===== src/rtl/mem_monitor_pkg.sv =====
// mem_monitor_pkg: shared state type, status encodings and counter width
// for the mem_write_monitor store checker and its store log.
package mem_monitor_pkg;

    // Width of the store and cycle counters.
    localparam int CNT_W = 16;

    // Monitor FSM states; everything except S_RUN is terminal until reset.
    typedef enum logic [1:0] {
        S_RUN,
        S_PASS,
        S_FAIL,
        S_TIMEOUT
    } monitorState_e;

    // Encodings presented on the status output.
    localparam logic [1:0] ST_RUNNING = 2'b00;
    localparam logic [1:0] ST_PASS    = 2'b01;
    localparam logic [1:0] ST_FAIL    = 2'b10;
    localparam logic [1:0] ST_TIMEOUT = 2'b11;

endpackage


===== src/rtl/store_log_buf.sv =====
// store_log_buf: circular log of {address, data, valid} for recent stores.
// Writes land at the write pointer, which then advances and wraps, so the
// oldest entry is overwritten. Reads are combinational and relative to the
// newest entry (rdIdx 0 = most recent store). Entries that have never been
// written since reset read back as all zeros.
module store_log_buf #(
    parameter int DEPTH = 8,
    parameter int IDX_W = $clog2(DEPTH)
) (
    input  logic             clk,
    input  logic             reset,
    input  logic             wrEn,
    input  logic [31:0]      wrAdr,
    input  logic [31:0]      wrData,
    input  logic [IDX_W-1:0] rdIdx,
    output logic [31:0]      rdAdr,
    output logic [31:0]      rdData,
    output logic             rdValid
);

    logic [31:0]      adrMem  [DEPTH];
    logic [31:0]      dataMem [DEPTH];
    logic [DEPTH-1:0] validBits;
    logic [IDX_W-1:0] wrPtr;
    logic [IDX_W-1:0] rdPtr;

    // Write pointer and valid bits are the only state that needs clearing on reset.
    always_ff @(posedge clk) begin
        if (reset) begin
            wrPtr     <= '0;
            validBits <= '0;
        end else if (wrEn) begin
            validBits[wrPtr] <= 1'b1;
            wrPtr            <= wrPtr + IDX_W'(1);
        end
    end

    // Payload storage; stale contents are hidden by the valid bits so no reset is needed.
    always_ff @(posedge clk) begin
        if (wrEn) begin
            adrMem[wrPtr]  <= wrAdr;
            dataMem[wrPtr] <= wrData;
        end
    end

    // Map the newest-relative index onto a physical slot and gate unwritten slots to zero.
    always_comb begin
        rdPtr   = wrPtr - IDX_W'(1) - rdIdx;
        rdValid = validBits[rdPtr];
        rdAdr   = rdValid ? adrMem[rdPtr]  : 32'd0;
        rdData  = rdValid ? dataMem[rdPtr] : 32'd0;
    end

endmodule


===== src/rtl/mem_write_monitor.sv =====
// mem_write_monitor: watches the processor's data-memory write bus and
// latches a sticky verdict (running / pass / fail / timeout), counting
// stores and idle cycles while running.
// Optional feature: define MEM_WRITE_MONITOR_LOG_EN to build a LOG_DEPTH
// entry circular log of recent stores readable through log_rd_idx.
// Without it the log outputs are tied to zero and log_rd_idx is ignored.
module mem_write_monitor
    import mem_monitor_pkg::*;
#(
    parameter logic [31:0] PASS_ADR       = 32'd100,
    parameter logic [31:0] PASS_DATA      = 32'd25,
    parameter int          TIMEOUT_CYCLES = 500,
    parameter int          LOG_DEPTH      = 8
) (
    input  logic                         clk,
    input  logic                         reset,
    input  logic                         MemWrite,
    input  logic [31:0]                  DataAdr,
    input  logic [31:0]                  WriteData,
    output logic [1:0]                   status,
    output logic                         done,
    output logic [CNT_W-1:0]             store_count,
    output logic [CNT_W-1:0]             cycle_count,
    input  logic [$clog2(LOG_DEPTH)-1:0] log_rd_idx,
    output logic [31:0]                  log_adr,
    output logic [31:0]                  log_data,
    output logic                         log_valid
);

    localparam int              IDX_W        = $clog2(LOG_DEPTH);
    localparam logic [CNT_W-1:0] TIMEOUT_LAST = CNT_W'(TIMEOUT_CYCLES - 1);
    localparam logic [CNT_W-1:0] CNT_MAX      = {CNT_W{1'b1}};

    monitorState_e state;

    // Verdict FSM with registered status/done and the two counters; a store to
    // the pass address is checked before the timeout so it wins a same-cycle tie.
    always_ff @(posedge clk) begin
        if (reset) begin
            state       <= S_RUN;
            status      <= ST_RUNNING;
            done        <= 1'b0;
            store_count <= '0;
            cycle_count <= '0;
        end else if (state == S_RUN) begin
            if (MemWrite && (store_count != CNT_MAX)) begin
                store_count <= store_count + CNT_W'(1);
            end
            if (MemWrite && (DataAdr == PASS_ADR)) begin
                done <= 1'b1;
                if (WriteData == PASS_DATA) begin
                    state  <= S_PASS;
                    status <= ST_PASS;
                end else begin
                    state  <= S_FAIL;
                    status <= ST_FAIL;
                end
            end else if (cycle_count == TIMEOUT_LAST) begin
                state  <= S_TIMEOUT;
                status <= ST_TIMEOUT;
                done   <= 1'b1;
            end else if (!MemWrite) begin
                cycle_count <= cycle_count + CNT_W'(1);
            end
        end
    end

`ifdef MEM_WRITE_MONITOR_LOG_EN
    logic logWrEn;

    // Only stores seen while running are logged, including the deciding one.
    assign logWrEn = MemWrite && (state == S_RUN) && !reset;

    store_log_buf #(
        .DEPTH (LOG_DEPTH),
        .IDX_W (IDX_W)
    ) logBuf (
        .clk     (clk),
        .reset   (reset),
        .wrEn    (logWrEn),
        .wrAdr   (DataAdr),
        .wrData  (WriteData),
        .rdIdx   (log_rd_idx),
        .rdAdr   (log_adr),
        .rdData  (log_data),
        .rdValid (log_valid)
    );
`else
    logic unusedLogIdx;

    // No log storage in this build; the read index is deliberately consumed and dropped.
    assign unusedLogIdx = ^log_rd_idx;
    assign log_adr      = 32'd0;
    assign log_data     = 32'd0;
    assign log_valid    = 1'b0;
`endif

endmodule


===== config.mk =====
export PLATFORM = asap7
export DESIGN_NAME = mem_write_monitor
export DESIGN_NICKNAME = d
export VERILOG_FILES = /design/src/rtl/mem_monitor_pkg.sv /design/src/rtl/store_log_buf.sv /design/src/rtl/mem_write_monitor.sv
export SDC_FILE = /design/constraint.sdc
export NUM_CORES = 1
export LEC_CHECK = 0
export BUFFER_PORTS_ARGS = -buffer_cell BUFx2_ASAP7_75t_R
export CAP_MARGIN = 15
export CELL_PAD_IN_SITES_DETAIL_PLACEMENT = 2
export CELL_PAD_IN_SITES_GLOBAL_PLACEMENT = 2
export CORE_MARGIN = 1
export CORE_UTILIZATION = 24
export CORNER = WC
export CTS_CLUSTER_DIAMETER = 25
export DETAILED_ROUTE_END_ITERATION = 8
export PLACE_DENSITY = 0.86
export SYNTH_ARGS = -nofsm -noshare
export SYNTH_HDL_FRONTEND = slang
export SYNTH_SLANG_ARGS = --single-unit
export TNS_END_PERCENT = 30

===== constraint.sdc =====
# times in ps, capacitances in fF
create_clock -name clk -period 485 [get_ports clk]
set_input_delay 24.25 -clock clk [delete_from_list [all_inputs] [get_ports clk]]
set_output_delay 24.25 -clock clk [all_outputs]
set_load 5 [all_outputs]

==> results of run 1 <==
-- registers in the layout, indices dropped and copies added (netlist names) --
| name | flops |
|---|---|
| cycle_count | 16 |
| done | 1 |
| state | 2 |
| store_count | 16 |
-- per-stage QoR --
stage	util (%)	area, sq um	setup WS, ps
detailed placement	30.0	40.8	42.9
floorplan	-	36.0	31.7
CTS	30.5	41.5	40.8
global placement	30.0	40.8	46.6
global route	30.5	41.5	30.5
finish	30.5	41.5	42.9
-- area by class of cell --
class	count	area (sq um)
clock buffer	6	0.583
fill	867	94.5
inverter	42	1.85
multi-input combinational	144	15.3
sequential	35	10.2
tap	86	2.51
tie	65	2.84
timing repair buffer	113	8.25
-- kinds of logic after synthesis --
kind of cell    after synthesis  share of synthesized area [%]
buf+inv                     121                           23.1
other cells                   1                          0.132
xor+xnor                      6                           2.90
simple gates                108                           32.0
flops                        35                           30.7
compound gates               30                           11.1
-- power groups by stage --
stage	sequential, mW	clock (mW)	combinational (mW)
finish	0.0689	0.0372	0.0311
global route	0.0688	0.0405	0.0326
CTS	0.0689	0.0383	0.0308
detailed placement	0.0715	0	0.0306
global placement	0.0714	0	0.0302
floorplan	0.0715	0	0.0289
-- cells in the final DEF (no fill, tap or decap), drive strengths merged --
cell and count:
AND2 7, AND3 14, AND4 2, AND5 1, AO21 1, AO221 1, AO31 1, AOI21 6
AOI221 1, BUF 119, DFFHQN 35, INV 42, NAND2 14, NAND3 4, NOR2 3, NOR3 2
OA211 7, OAI21 13, OR2 9, OR3 18, OR4 27, OR5 7, TIELO 65, XNOR2 6
-- worst min-delay path: stages --
cell	delay [ps]
BUFx2_ASAP7_75t_R	19
BUFx2_ASAP7_75t_R	36
AOI221x1_ASAP7_75t_R	23
-- final timing paths --
check / start / endpoint
hold / removal: reset / done
setup reg to reg: cycle_count[2] / cycle_count[9]
setup / recovery: cycle_count[2] / cycle_count[9]
hold reg to reg: store_count[15] / store_count[15]
-- layer usage --
layer / track usage [%] / routed length (microns) / part of all wire (%) / up-vias
M1: - / - / - / 1085
M2: 10.1 / 306 / 34 / 1359
M3: 11.3 / 412 / 46 / 191
M4: 2.86 / 71 / 8.0 / 119
M5: 3.76 / 101 / 11 / 0
M6: 0 / 0 / 0 / 0
M7: 0 / 0 / 0 / -
==> flow_results.org, run 1 <==
** Status
- The flow ran to the end, and the final reports show no timing, DRC or antenna violations.

** Synthesis
- Yosys warnings :: 1
- Top flip-flop cell by instance count after synthesis :: DFFHQNx1_ASAP7_75t_R
- Mean post-synth cell area :: 0.110 sq um
- Async S/R FF share, synth :: 0%
- By instance count, the leading cell after synthesis is BUFx2_ASAP7_75t_R.
- Synth cell types :: 29
- Commonest cells in the synthesized netlist :: 77 x BUFx2_ASAP7_75t_R, 42 x INVx1_ASAP7_75t_R, 35 x DFFHQNx1_ASAP7_75t_R, 23 x OR4x1_ASAP7_75t_R, 18 x OR3x1_ASAP7_75t_R
- The biggest area contributor in the post-synthesis netlist is DFFHQNx1_ASAP7_75t_R.
- Counting flops and latches in the post-synthesis netlist gives 35.
- After synthesis, flip-flops and latches occupy just over 30% of the total area.
- The synthesized netlist occupies a cell area of about 33 sq um.
- Sorting the synthesized cells by area gives the leading types as DFFHQNx1_ASAP7_75t_R 31%, BUFx2_ASAP7_75t_R 17%, OR4x1_ASAP7_75t_R 7.1%, INVx1_ASAP7_75t_R 5.5%, OR3x1_ASAP7_75t_R 4.7%.
- Summed over its instances, the top area cell type makes up slightly above 30% of the synthesized netlist area.
- Synthesized netlist cell count :: between 300 and 400

** Clocking
- CTS-repair resized insts :: 0
- Total number of clock tree sinks :: 35
- The clock passes through at most 2 buffers.
- Once the clock tree was built, the setup fixing pass inserted 0 buffers.
- Skew-Pair Late Insertion Delay :: between 70 and 80 ps
- Clock Pin Slew Worst Setup and Hold Paths :: roughly 31 ps
- Root Buffer Master :: BUFx4_ASAP7_75t_R
- Counting the buffers created by CTS gives 5.
- Hold_buf cts :: 2
- Number of levels the H-tree was split into :: 2
- TritonCTS built the clock tree.

** Finish
- Final non-filler cell total :: between 400 and 500
- In the final design database the tool counted 476 nets.
- Area Overhead vs Synth :: 25.0%
- 0 antenna diodes ended up in the layout.
- Fraction of layout cells with a size suffix above 1 :: between 30% and 40%

** Power and ir drop
- Cell internal power was estimated by the tool at 0.0933 mW.
- Relative contribution of the clock network to total power :: a little over a quarter
- Summed over all nets, the switching power comes to 0.0434 mW.
- Switching fraction of total power :: 31.6%
- Of the total power, registers draw about half.
- Power Dens Cells :: between 3000 and 4000 nW/um^2
- For this design the static power due to leakage is between 500 and 600 nW.
- The design draws between 0.1 and 0.15 mW.
- Peak VDD IR :: ~0.00085 V
- Combinational cells account for between 20% and 30% of the total power.

** Worst setup path
- The critical path contains buffers and inverters numbering 0 combined.
- The largest individual stage delay along the critical path comes from the cell OR5x2_ASAP7_75t_R.
- The cell family contributing the most delay on the critical path is simple AND/OR/NAND/NOR gates.
- Of all nets on the critical path, the largest fanout is 7.
- STA classifies the critical path startpoint as a flip-flop.
- CP Capture Type :: flip-flop
- Path length in cells of the critical path :: 5
- For the worst flop-to-flop path, the logic depth is 5.
- Data arrival time at the worst-slack endpoint :: about 500 ps
- Type of the worst setup path :: reg -> reg
- Setup slack on the worst reg-to-reg path comes out at roughly 43 ps.
- The signal on the critical path passes through OR4x2 > OR5x2 > OR4x1 > NAND2x1 > AND3x2.
- Data on the critical path is required at its endpoint by ~540 ps.
- In this design, the stage delay of the slowest critical-path cell is 107 ps.

** Min path
- Number of stages on the worst hold path :: 3
- Class of the worst hold path :: in -> reg

** Die
- Area of the die :: ~190 sq um
- Overall die width :: about 14 microns
- The initial utilization of the core area, before any placement, comes to 24.4%.
- Core ar. :: ~140 sq um
- In this run the count of I/O pins placed on the die edge is 170.
- In this run the core area contains 43 standard-cell rows.
- In this run the vertical extent of the chip is approximately 14 microns.

** Place
- Placer's final routability congestion estimate :: 0.546
- Placed Cells incl. Taps :: 483
- Count of port buffers added during placement :: about 100
- Summed over all nets, the half-perimeter wirelength after detailed placement is between 700 and 800 microns.

** Timing
- For the pin with the worst max-slew slack, the measured transition is around 190 ps.
- Achievable clock frequency :: approximately 2.3 GHz
- RSZ-0062 raised after global routing :: no
- Hold is met by 3.62 ps.
- Worst clock skew :: roughly 4.1 ps
- The count of final max-slew check failures was 0.
- Final period util :: between 90% and 100%
- Headroom to the max-slew limit came out at between 40% and 50%.
- Setup tns final :: 0 ps
- The worst path in the final design needs a cycle of about 440 ps, including I/O delays and setup.
- The number of endpoints with negative hold slack in the final report came to 0.
- Setup violations remaining at the end of the flow were counted as 0.

** Detailed routing
- Summed over all layers, the routed wires come to slightly below 900 microns.
- Dividing the detail-routed wire length by the instance count gives about 1.8 microns.
- Final antenna-violating net count :: 0
- Total vias in the final route :: 2754
- Drt drc :: 0
- DRT iter0 DRCs :: 63
- After detailed routing, the number of vias per cell comes to 5.61.
- For this run, the detailed router's first-pass iteration total came to 3.

** GRT
- Global routing finished with a remaining overflow of 0.
- The number of global-route vias before repair came to approximately 3k.
- Overall track demand over capacity in global routing :: 5.69%
- First-pass GRT wire length :: about 1.4 mm
- Largest net degree at the start of global routing :: 34

** Job
- Across the run, the number of max-cap violations was 0.
Note: power is estimated with default switching activity, not from simulation.
==> run 2, diff against run 1 <==
MAX_ROUTING_LAYER = M5   (was not set)
==> flow_results.org, run 2 (same netlist as run 1, synthesis figures left out) <==
** Clocking
- Total number of clock tree sinks :: 35 (unchanged)
- The clock insertion delay at the later pin of the skew report is 80 ps (about the same).
- In this run the clock root is driven by a BUFx4_ASAP7_75t_R.
- Longest Clk Path Bufs :: 2 (unchanged)
- The number of gates resized after CTS came to 0 (unchanged).
- Buffers inserted during post-CTS setup optimization :: 0 (unchanged)
- Hold_buf cts :: 2 (unchanged)
- The clock edge transition at the registers on the reported setup and hold paths was 33 ps (+2 ps).
- Clock tree from TritonCTS :: done
- The deepest level of the CTS H-tree was 2 (unchanged).
- The number of buffers inserted during clock tree synthesis is 5 (unchanged).

** Worst setup path
- First element of the critical path :: cycle_count[3]
- Cell family with most CP delay :: simple AND/OR/NAND/NOR gates
- The number of cells on the worst reg-to-reg path came to 5 (unchanged).
- The worst setup path is launched from a flip-flop.
- The setup path with the least slack is of type reg -> reg.
- The data arrival time of the worst path is 505 ps (+4 ps).
- The count of buffering cells on the critical path with inverters included came to 0 (unchanged).
- Register-to-Register Setup Slack :: 39 ps (-4 ps)
- The endpoint identified for the worst register-to-register timing path is cycle_count[9].
- Delay of the slowest critical-path stage :: 107 ps (about the same)
- The critical path required time is 544 ps (about the same).
- Among all stages on the critical path, the largest delay is contributed by OR5x2_ASAP7_75t_R.
- RR Startpoint :: cycle_count[3]
- STA classifies the critical path endpoint as a flip-flop.
- The critical path goes through OR4x2 > OR5x2 > OR4x1 > NAND2x1 > AND3x2.
- The maximum fanout along the worst path was 7 (unchanged).

** Place
- The routability-driven placement congestion ratio came to 0.565 (+3.4%).
- The instance area at placement is 40.8 sq um (unchanged).
- HPWL Detailed :: 781 microns (+1.0%)
- Worst slack at placement :: 42.5 ps (-0.401 ps)
- Count of port buffers added during placement :: 101 (unchanged)

** Detailed routing
- Drt drc :: 0 (unchanged)
- The via count was 2722 (-1.2%).
- The via density per instance is 5.52 (-1.6%).
- First-pass detailed-route iteration total :: 2 (-1)
- Final antenna-violating net count :: 0 (unchanged)
- The first-iteration detailed-routing DRC count came to 55 (-13%).
- The average wire per cell in the routed design came to 1.82 microns (+0.26%).
- Sum of routed wire length over all layers :: 898 microns (+0.67%)

** Finish
- The layout cell share with drive strength beyond 1 was 38.8% (+0.30 points).
- Area of all placed cells without fillers :: 41.8 sq um (+0.56%)
- Post-layout nets :: 476 (unchanged)
- Most used cells in the layout excluding fill and tap cells :: 113 x BUFx2_ASAP7_75t_R, 65 x TIELOx1_ASAP7_75t_R, 41 x INVx1_ASAP7_75t_R
- The final core area utilization came to 30.7% (+0.17 points).
- The library cell used most frequently in the layout, excluding fill and tap cells, is BUFx2_ASAP7_75t_R.
- Antenna diodes :: 0 (unchanged)
- Relative to the synthesized area, the layout overhead comes to 25.7%.
- Largest regs :: cycle_count x16, store_count x16, state x2

** Die
- Core ar. :: 136 sq um (unchanged)
- I/O pin count :: 170 (unchanged)
- Overall die width :: 13.8 microns (unchanged)
- The effective utilization at floorplan was 24.4% (unchanged).
- The site row count was 43 (unchanged).
- The die area is 190 sq um (unchanged).
- Height of the die :: 13.8 microns (unchanged)

** Timing
- The setup skew after layout is 4.53 ps (+0.442 ps).
- The final cycle utilization of the critical path came to 91.9% (+0.80 points).
- Setup tns final :: 0 ps (unchanged)
- Setup slack after layout :: 39.1 ps (-3.87 ps)
- Shortest clock period the worst path allows after layout :: 446 ps (+3.87 ps)
- The headroom to the max-slew limit came to 38.1% (-2.6 points).
- The transition time at the pin with the least slew margin was 198 ps (+8.18 ps).
- The total of endpoints with negative setup slack in the final report came to 0 (unchanged).
- RSZ-0062 raised after global routing :: no
- Max-slew violation count :: 0 (unchanged)
- The achievable frequency is 2.24 GHz (-0.87%).
- The number of endpoints with negative hold slack in the final report came to 0 (unchanged).

** GRT
- Overall track demand over capacity in global routing :: 7.44% (+1.8 points)
- Vias in the first global route :: 3045 (+1.3%)
- Largest net degree at the start of global routing :: 34 (unchanged)
- First-pass GRT wire length :: 1.41 mm (+1.1%)
- The total congestion overflow was 0 (unchanged).

** Min path
- The startpoint identified for the worst hold timing path is reset.
- For hold timing, the worst endpoint is done.
- The cell count of the worst hold path came to 3 (unchanged).
- In this run the worst hold path is classified as in -> reg.

** Status
- The flow ran to the end, and the final reports show no timing, DRC or antenna violations.

** Job
- Max_cap viols :: 0 (unchanged)

** Power and ir drop
- The maximum ir drop on the vdd rail came to 0.000972 V (+14%).
- Leakage power figure :: 505 nW (+0.75%)
- The areal power density over the cells is 3460 nW/um^2 (+4.7%).
==> run 2: cell count changes in the layout (fill, tap and decap cells not counted) <==
cell,delta
BUFx4f_ASAP7_75t_R,+2
==> run 2: worst min-delay path: cells and delay by family <==
family | cells | cell delay [ps]
AOI/OAI and AO/OA | 1 | 24
buffers and inverters | 2 | 55
==> run 2: how the worst max path moves through the flow <==
stage	slack [ps]	endpoint	cells after the start
floorplan	32	cycle_count[9]	6
global placement	47	cycle_count[9]	5
detailed placement	43	cycle_count[9]	5
CTS	39	cycle_count[9]	5
global route	26	cycle_count[9]	5
finish	39	cycle_count[9]	5
==> run 2: power breakdown <==
part	total (mW)	switching [mW]	internal, mW
logic	0.0311	0.0216	0.00909
clock network	0.0446	0.0226	0.0220
registers	0.0688	0.000738	0.0680
total	0.144	0.0449	0.0990
==> run 2: per-stage QoR <==
step / hold WS (ps) / power, mW / cells
final: 4.50 / 0.144 / 493
after global routing: 8.53 / 0.149 / 493
after CTS: 6.75 / 0.145 / 493
after detailed placement: 62.6 / 0.102 / 483
after global placement: 62.7 / 0.102 / 483
after floorplan: 15.6 / 0.100 / 365
==> run 2: layout make-up <==
type	count	area (sq um)
Tie cell	65	2.84
Inverter	42	1.85
Clock buffer	8	0.816
Tap cell	86	2.51
Fill cell	854	94.3
Timing Repair Buffer	113	8.25
Sequential cell	35	10.2
Multi-Input combinational cell	144	15.3
==> run 2: layer usage <==
metal	vias to the layer above	wire length, microns	global-route usage [%]
M7	-	0	-
M6	0	0	-
M5	0	113	4.00
M4	119	61	2.40
M3	195	409	11.1
M2	1321	313	10.8
M1	1087	-	-
==> run 3, diff against run 2 <==
CELL_PAD_IN_SITES_DETAIL_PLACEMENT = 1   (was 2)
CELL_PAD_IN_SITES_GLOBAL_PLACEMENT = 1   (was 2)
CORE_UTILIZATION = 31   (was 24)
==> flow_results.org, run 3 (same netlist as run 1, synthesis figures left out) <==
** Status
- Run status :: completed

** Clocking
- Clock Pin Slew Worst Setup and Hold Paths :: 52 ps (+19 ps)
- Number of levels the H-tree was split into :: 2 (unchanged)
- TritonCTS built the clock tree.
- CTS-repair resized insts :: 0 (unchanged)
- Skew-Pair Late Insertion Delay :: 79 ps (about the same)
- Longest Clk Path Bufs :: 2 (unchanged)
- The setup fix buffers added after clock tree synthesis was 0 (unchanged).
- The number of buffers inserted during clock tree synthesis was 5 (unchanged).
- The clock net sink count came to 35 (unchanged).
- Root Buffer Master :: BUFx2_ASAP7_75t_R

** Finish
- Utilization after layout :: 39.1% (+8.4 points)
- Fraction of layout cells with a size suffix above 1 :: 38.8% (unchanged)
- The layout net count was 476 (unchanged).
- The library cell used most frequently in the layout, excluding fill and tap cells, is BUFx2_ASAP7_75t_R.
- Antenna diodes :: 0 (unchanged)
- Fillcell total :: 747 (-13%)
- The library cells used most frequently in the layout, excluding fill and tap cells, are 118 x BUFx2_ASAP7_75t_R, 65 x TIELOx1_ASAP7_75t_R, 41 x INVx1_ASAP7_75t_R.
- The largest registers in the layout are cycle_count x16, store_count x16, state x2.
- Area Overhead vs Synth :: 24.4%

** Detailed routing
- First-pass detailed-route iteration total :: 3 (+1)
- The via density per instance is 5.63 (+2.0%).
- Final antenna-violating net count :: 0 (unchanged)
- Routed len/inst :: 1.67 microns (-8.4%)
- The first-iteration detailed-routing DRC count was 27 (-51%).
- Sum of routed wire length over all layers :: 806 microns (-10%)
- Drt drc :: 0 (unchanged)
- Total vias in the final route :: 2720 (-0.073%)

** Timing
- Max-slew violation count :: 0 (unchanged)
- Shortest clock period the worst path allows after layout :: 451 ps (+5.15 ps)
- The headroom to the max-slew limit was 39.7% (+1.6 points).
- The achievable frequency came to 2.22 GHz (-1.1%).
- Final Setup Violations :: 0 (unchanged)
- Count of endpoints failing hold in the final timing report :: 0 (unchanged)
- The setup skew after layout was 8.28 ps (+3.75 ps).
- Setup repair after global routing left no endpoint under its margin.
- The final-layout setup total negative slack was 0 ps (unchanged).
- Worst Max-Slew Pin Slew :: 193 ps (-5.28 ps)
- Final period util :: 93.0% (+1.1 points)

** Die
- Height of the die :: 12.4 microns (-10%)
- Initial core utilization :: 31.4% (+7.0 points)
- The site row count came to 38 (-12%).
- Core ar. :: 106 sq um (-22%)
- The number of placed I/O pins was 170 (unchanged).
- Area of the die :: 153 sq um (-19%)
- Overall die width :: 12.4 microns (-10%)

** Worst setup path
- The critical path is of the reg -> reg type.
- Critical path launch point type :: flip-flop
- Biggest fanout along the worst timing path :: 7 (unchanged)
- The data arrival time of the worst path came to 507 ps (+2 ps).
- Data required time of the critical path :: 541 ps (-3 ps)
- STA classifies the critical path endpoint as a flip-flop.

** Power and ir drop
- Peak VDD IR :: 0.00104 V (+6.6%)
- The areal power density over the cells came to 3330 nW/um^2 (-3.8%).
- Leakage power figure :: 501 nW (-0.82%)
- Overall power of the completed layout :: 0.138 mW (-4.8%)

** Place
- The half-perimeter wire length after placement was 700 microns (-10%).
- Count of port buffers added during placement :: 101 (unchanged)
- Placer's final routability congestion estimate :: 0.549 (-2.8%)

** GRT
- Overall track demand over capacity in global routing :: 7.91% (+0.46 points)
- Vias in the first global route :: 2993 (-1.7%)
- First-pass GRT wire length :: 1.22 mm (-14%)
- Largest net degree at the start of global routing :: 34 (unchanged)
- The total congestion overflow was 0 (unchanged).

** Job
- Max_cap viols :: 0 (unchanged)

** Min path
- In this run the worst hold path is classified as in -> reg.
==> run 3: through the flow <==
stage          cell area, sq um  hold slack, ps  worst slack (ps)  instances
2_1_floorplan              36.0            15.6              31.7        365
3_3_place_gp               40.4            59.4              47.7        472
3_5_place_dp               40.4            61.5              44.5        472
4_1_cts                    41.3            20.8              35.1        483
5_1_grt                    41.3            22.3              25.6        483
6_report                   41.3            19.2              33.9        483
==> run 3: timing repair <==
action,in CTS,in global routing
endpoints found under the setup margin,0,0
hold endpoints to repair,4,0
hold buffers,3,0
==> run 3: worst max-delay path, cell delays in order (launching register included) <==
cell                  delay, ps
DFFHQNx1_ASAP7_75t_R         91
OR4x2_ASAP7_75t_R            91
OR5x2_ASAP7_75t_R           106
OR4x1_ASAP7_75t_R            74
NAND2x1_ASAP7_75t_R          22
AND3x2_ASAP7_75t_R           43
==> run 3: where the power goes <==
part / switching, mW / total, mW / internal (mW)
sequential: 0.000709 / 0.0685 / 0.0677
clock: 0.0223 / 0.0379 / 0.0156
combinational: 0.0216 / 0.0312 / 0.00917
total: 0.0446 / 0.138 / 0.0924
==> run 3: layout make-up <==
| class | count | area, sq um | share of cell area (%) |
|---|---|---|---|
| tap | 76 | 2.22 | 5.36 |
| multi-input combinational | 144 | 15.3 | 37.0 |
| inverter | 42 | 1.85 | 4.48 |
| clock buffer | 8 | 0.671 | 1.62 |
| tie | 65 | 2.84 | 6.88 |
| timing repair buffer | 113 | 8.25 | 20.0 |
| sequential | 35 | 10.2 | 24.7 |
==> run 3: path summary, 6_finish.rpt <==
| kind | startpoint | end | slack [ps] | cells after the start |
|---|---|---|---|---|
| min | reset | done | 19 | 4 |
| max reg2reg | cycle_count[2] | cycle_count[9] | 34 | 5 |
| max | cycle_count[2] | cycle_count[9] | 34 | 5 |
| min reg2reg | store_count[8] | store_count[8] | 85 | 1 |
==> run 3: metal layers <==
metal | global-route usage [%] | wire [microns] | share of wire, %
M2 | 10.9 | 265 | 33
M3 | 12.0 | 346 | 43
M4 | 2.99 | 76 | 9.4
M5 | 4.05 | 117 | 15
M6 | - | 0 | 0
M7 | - | 0 | 0
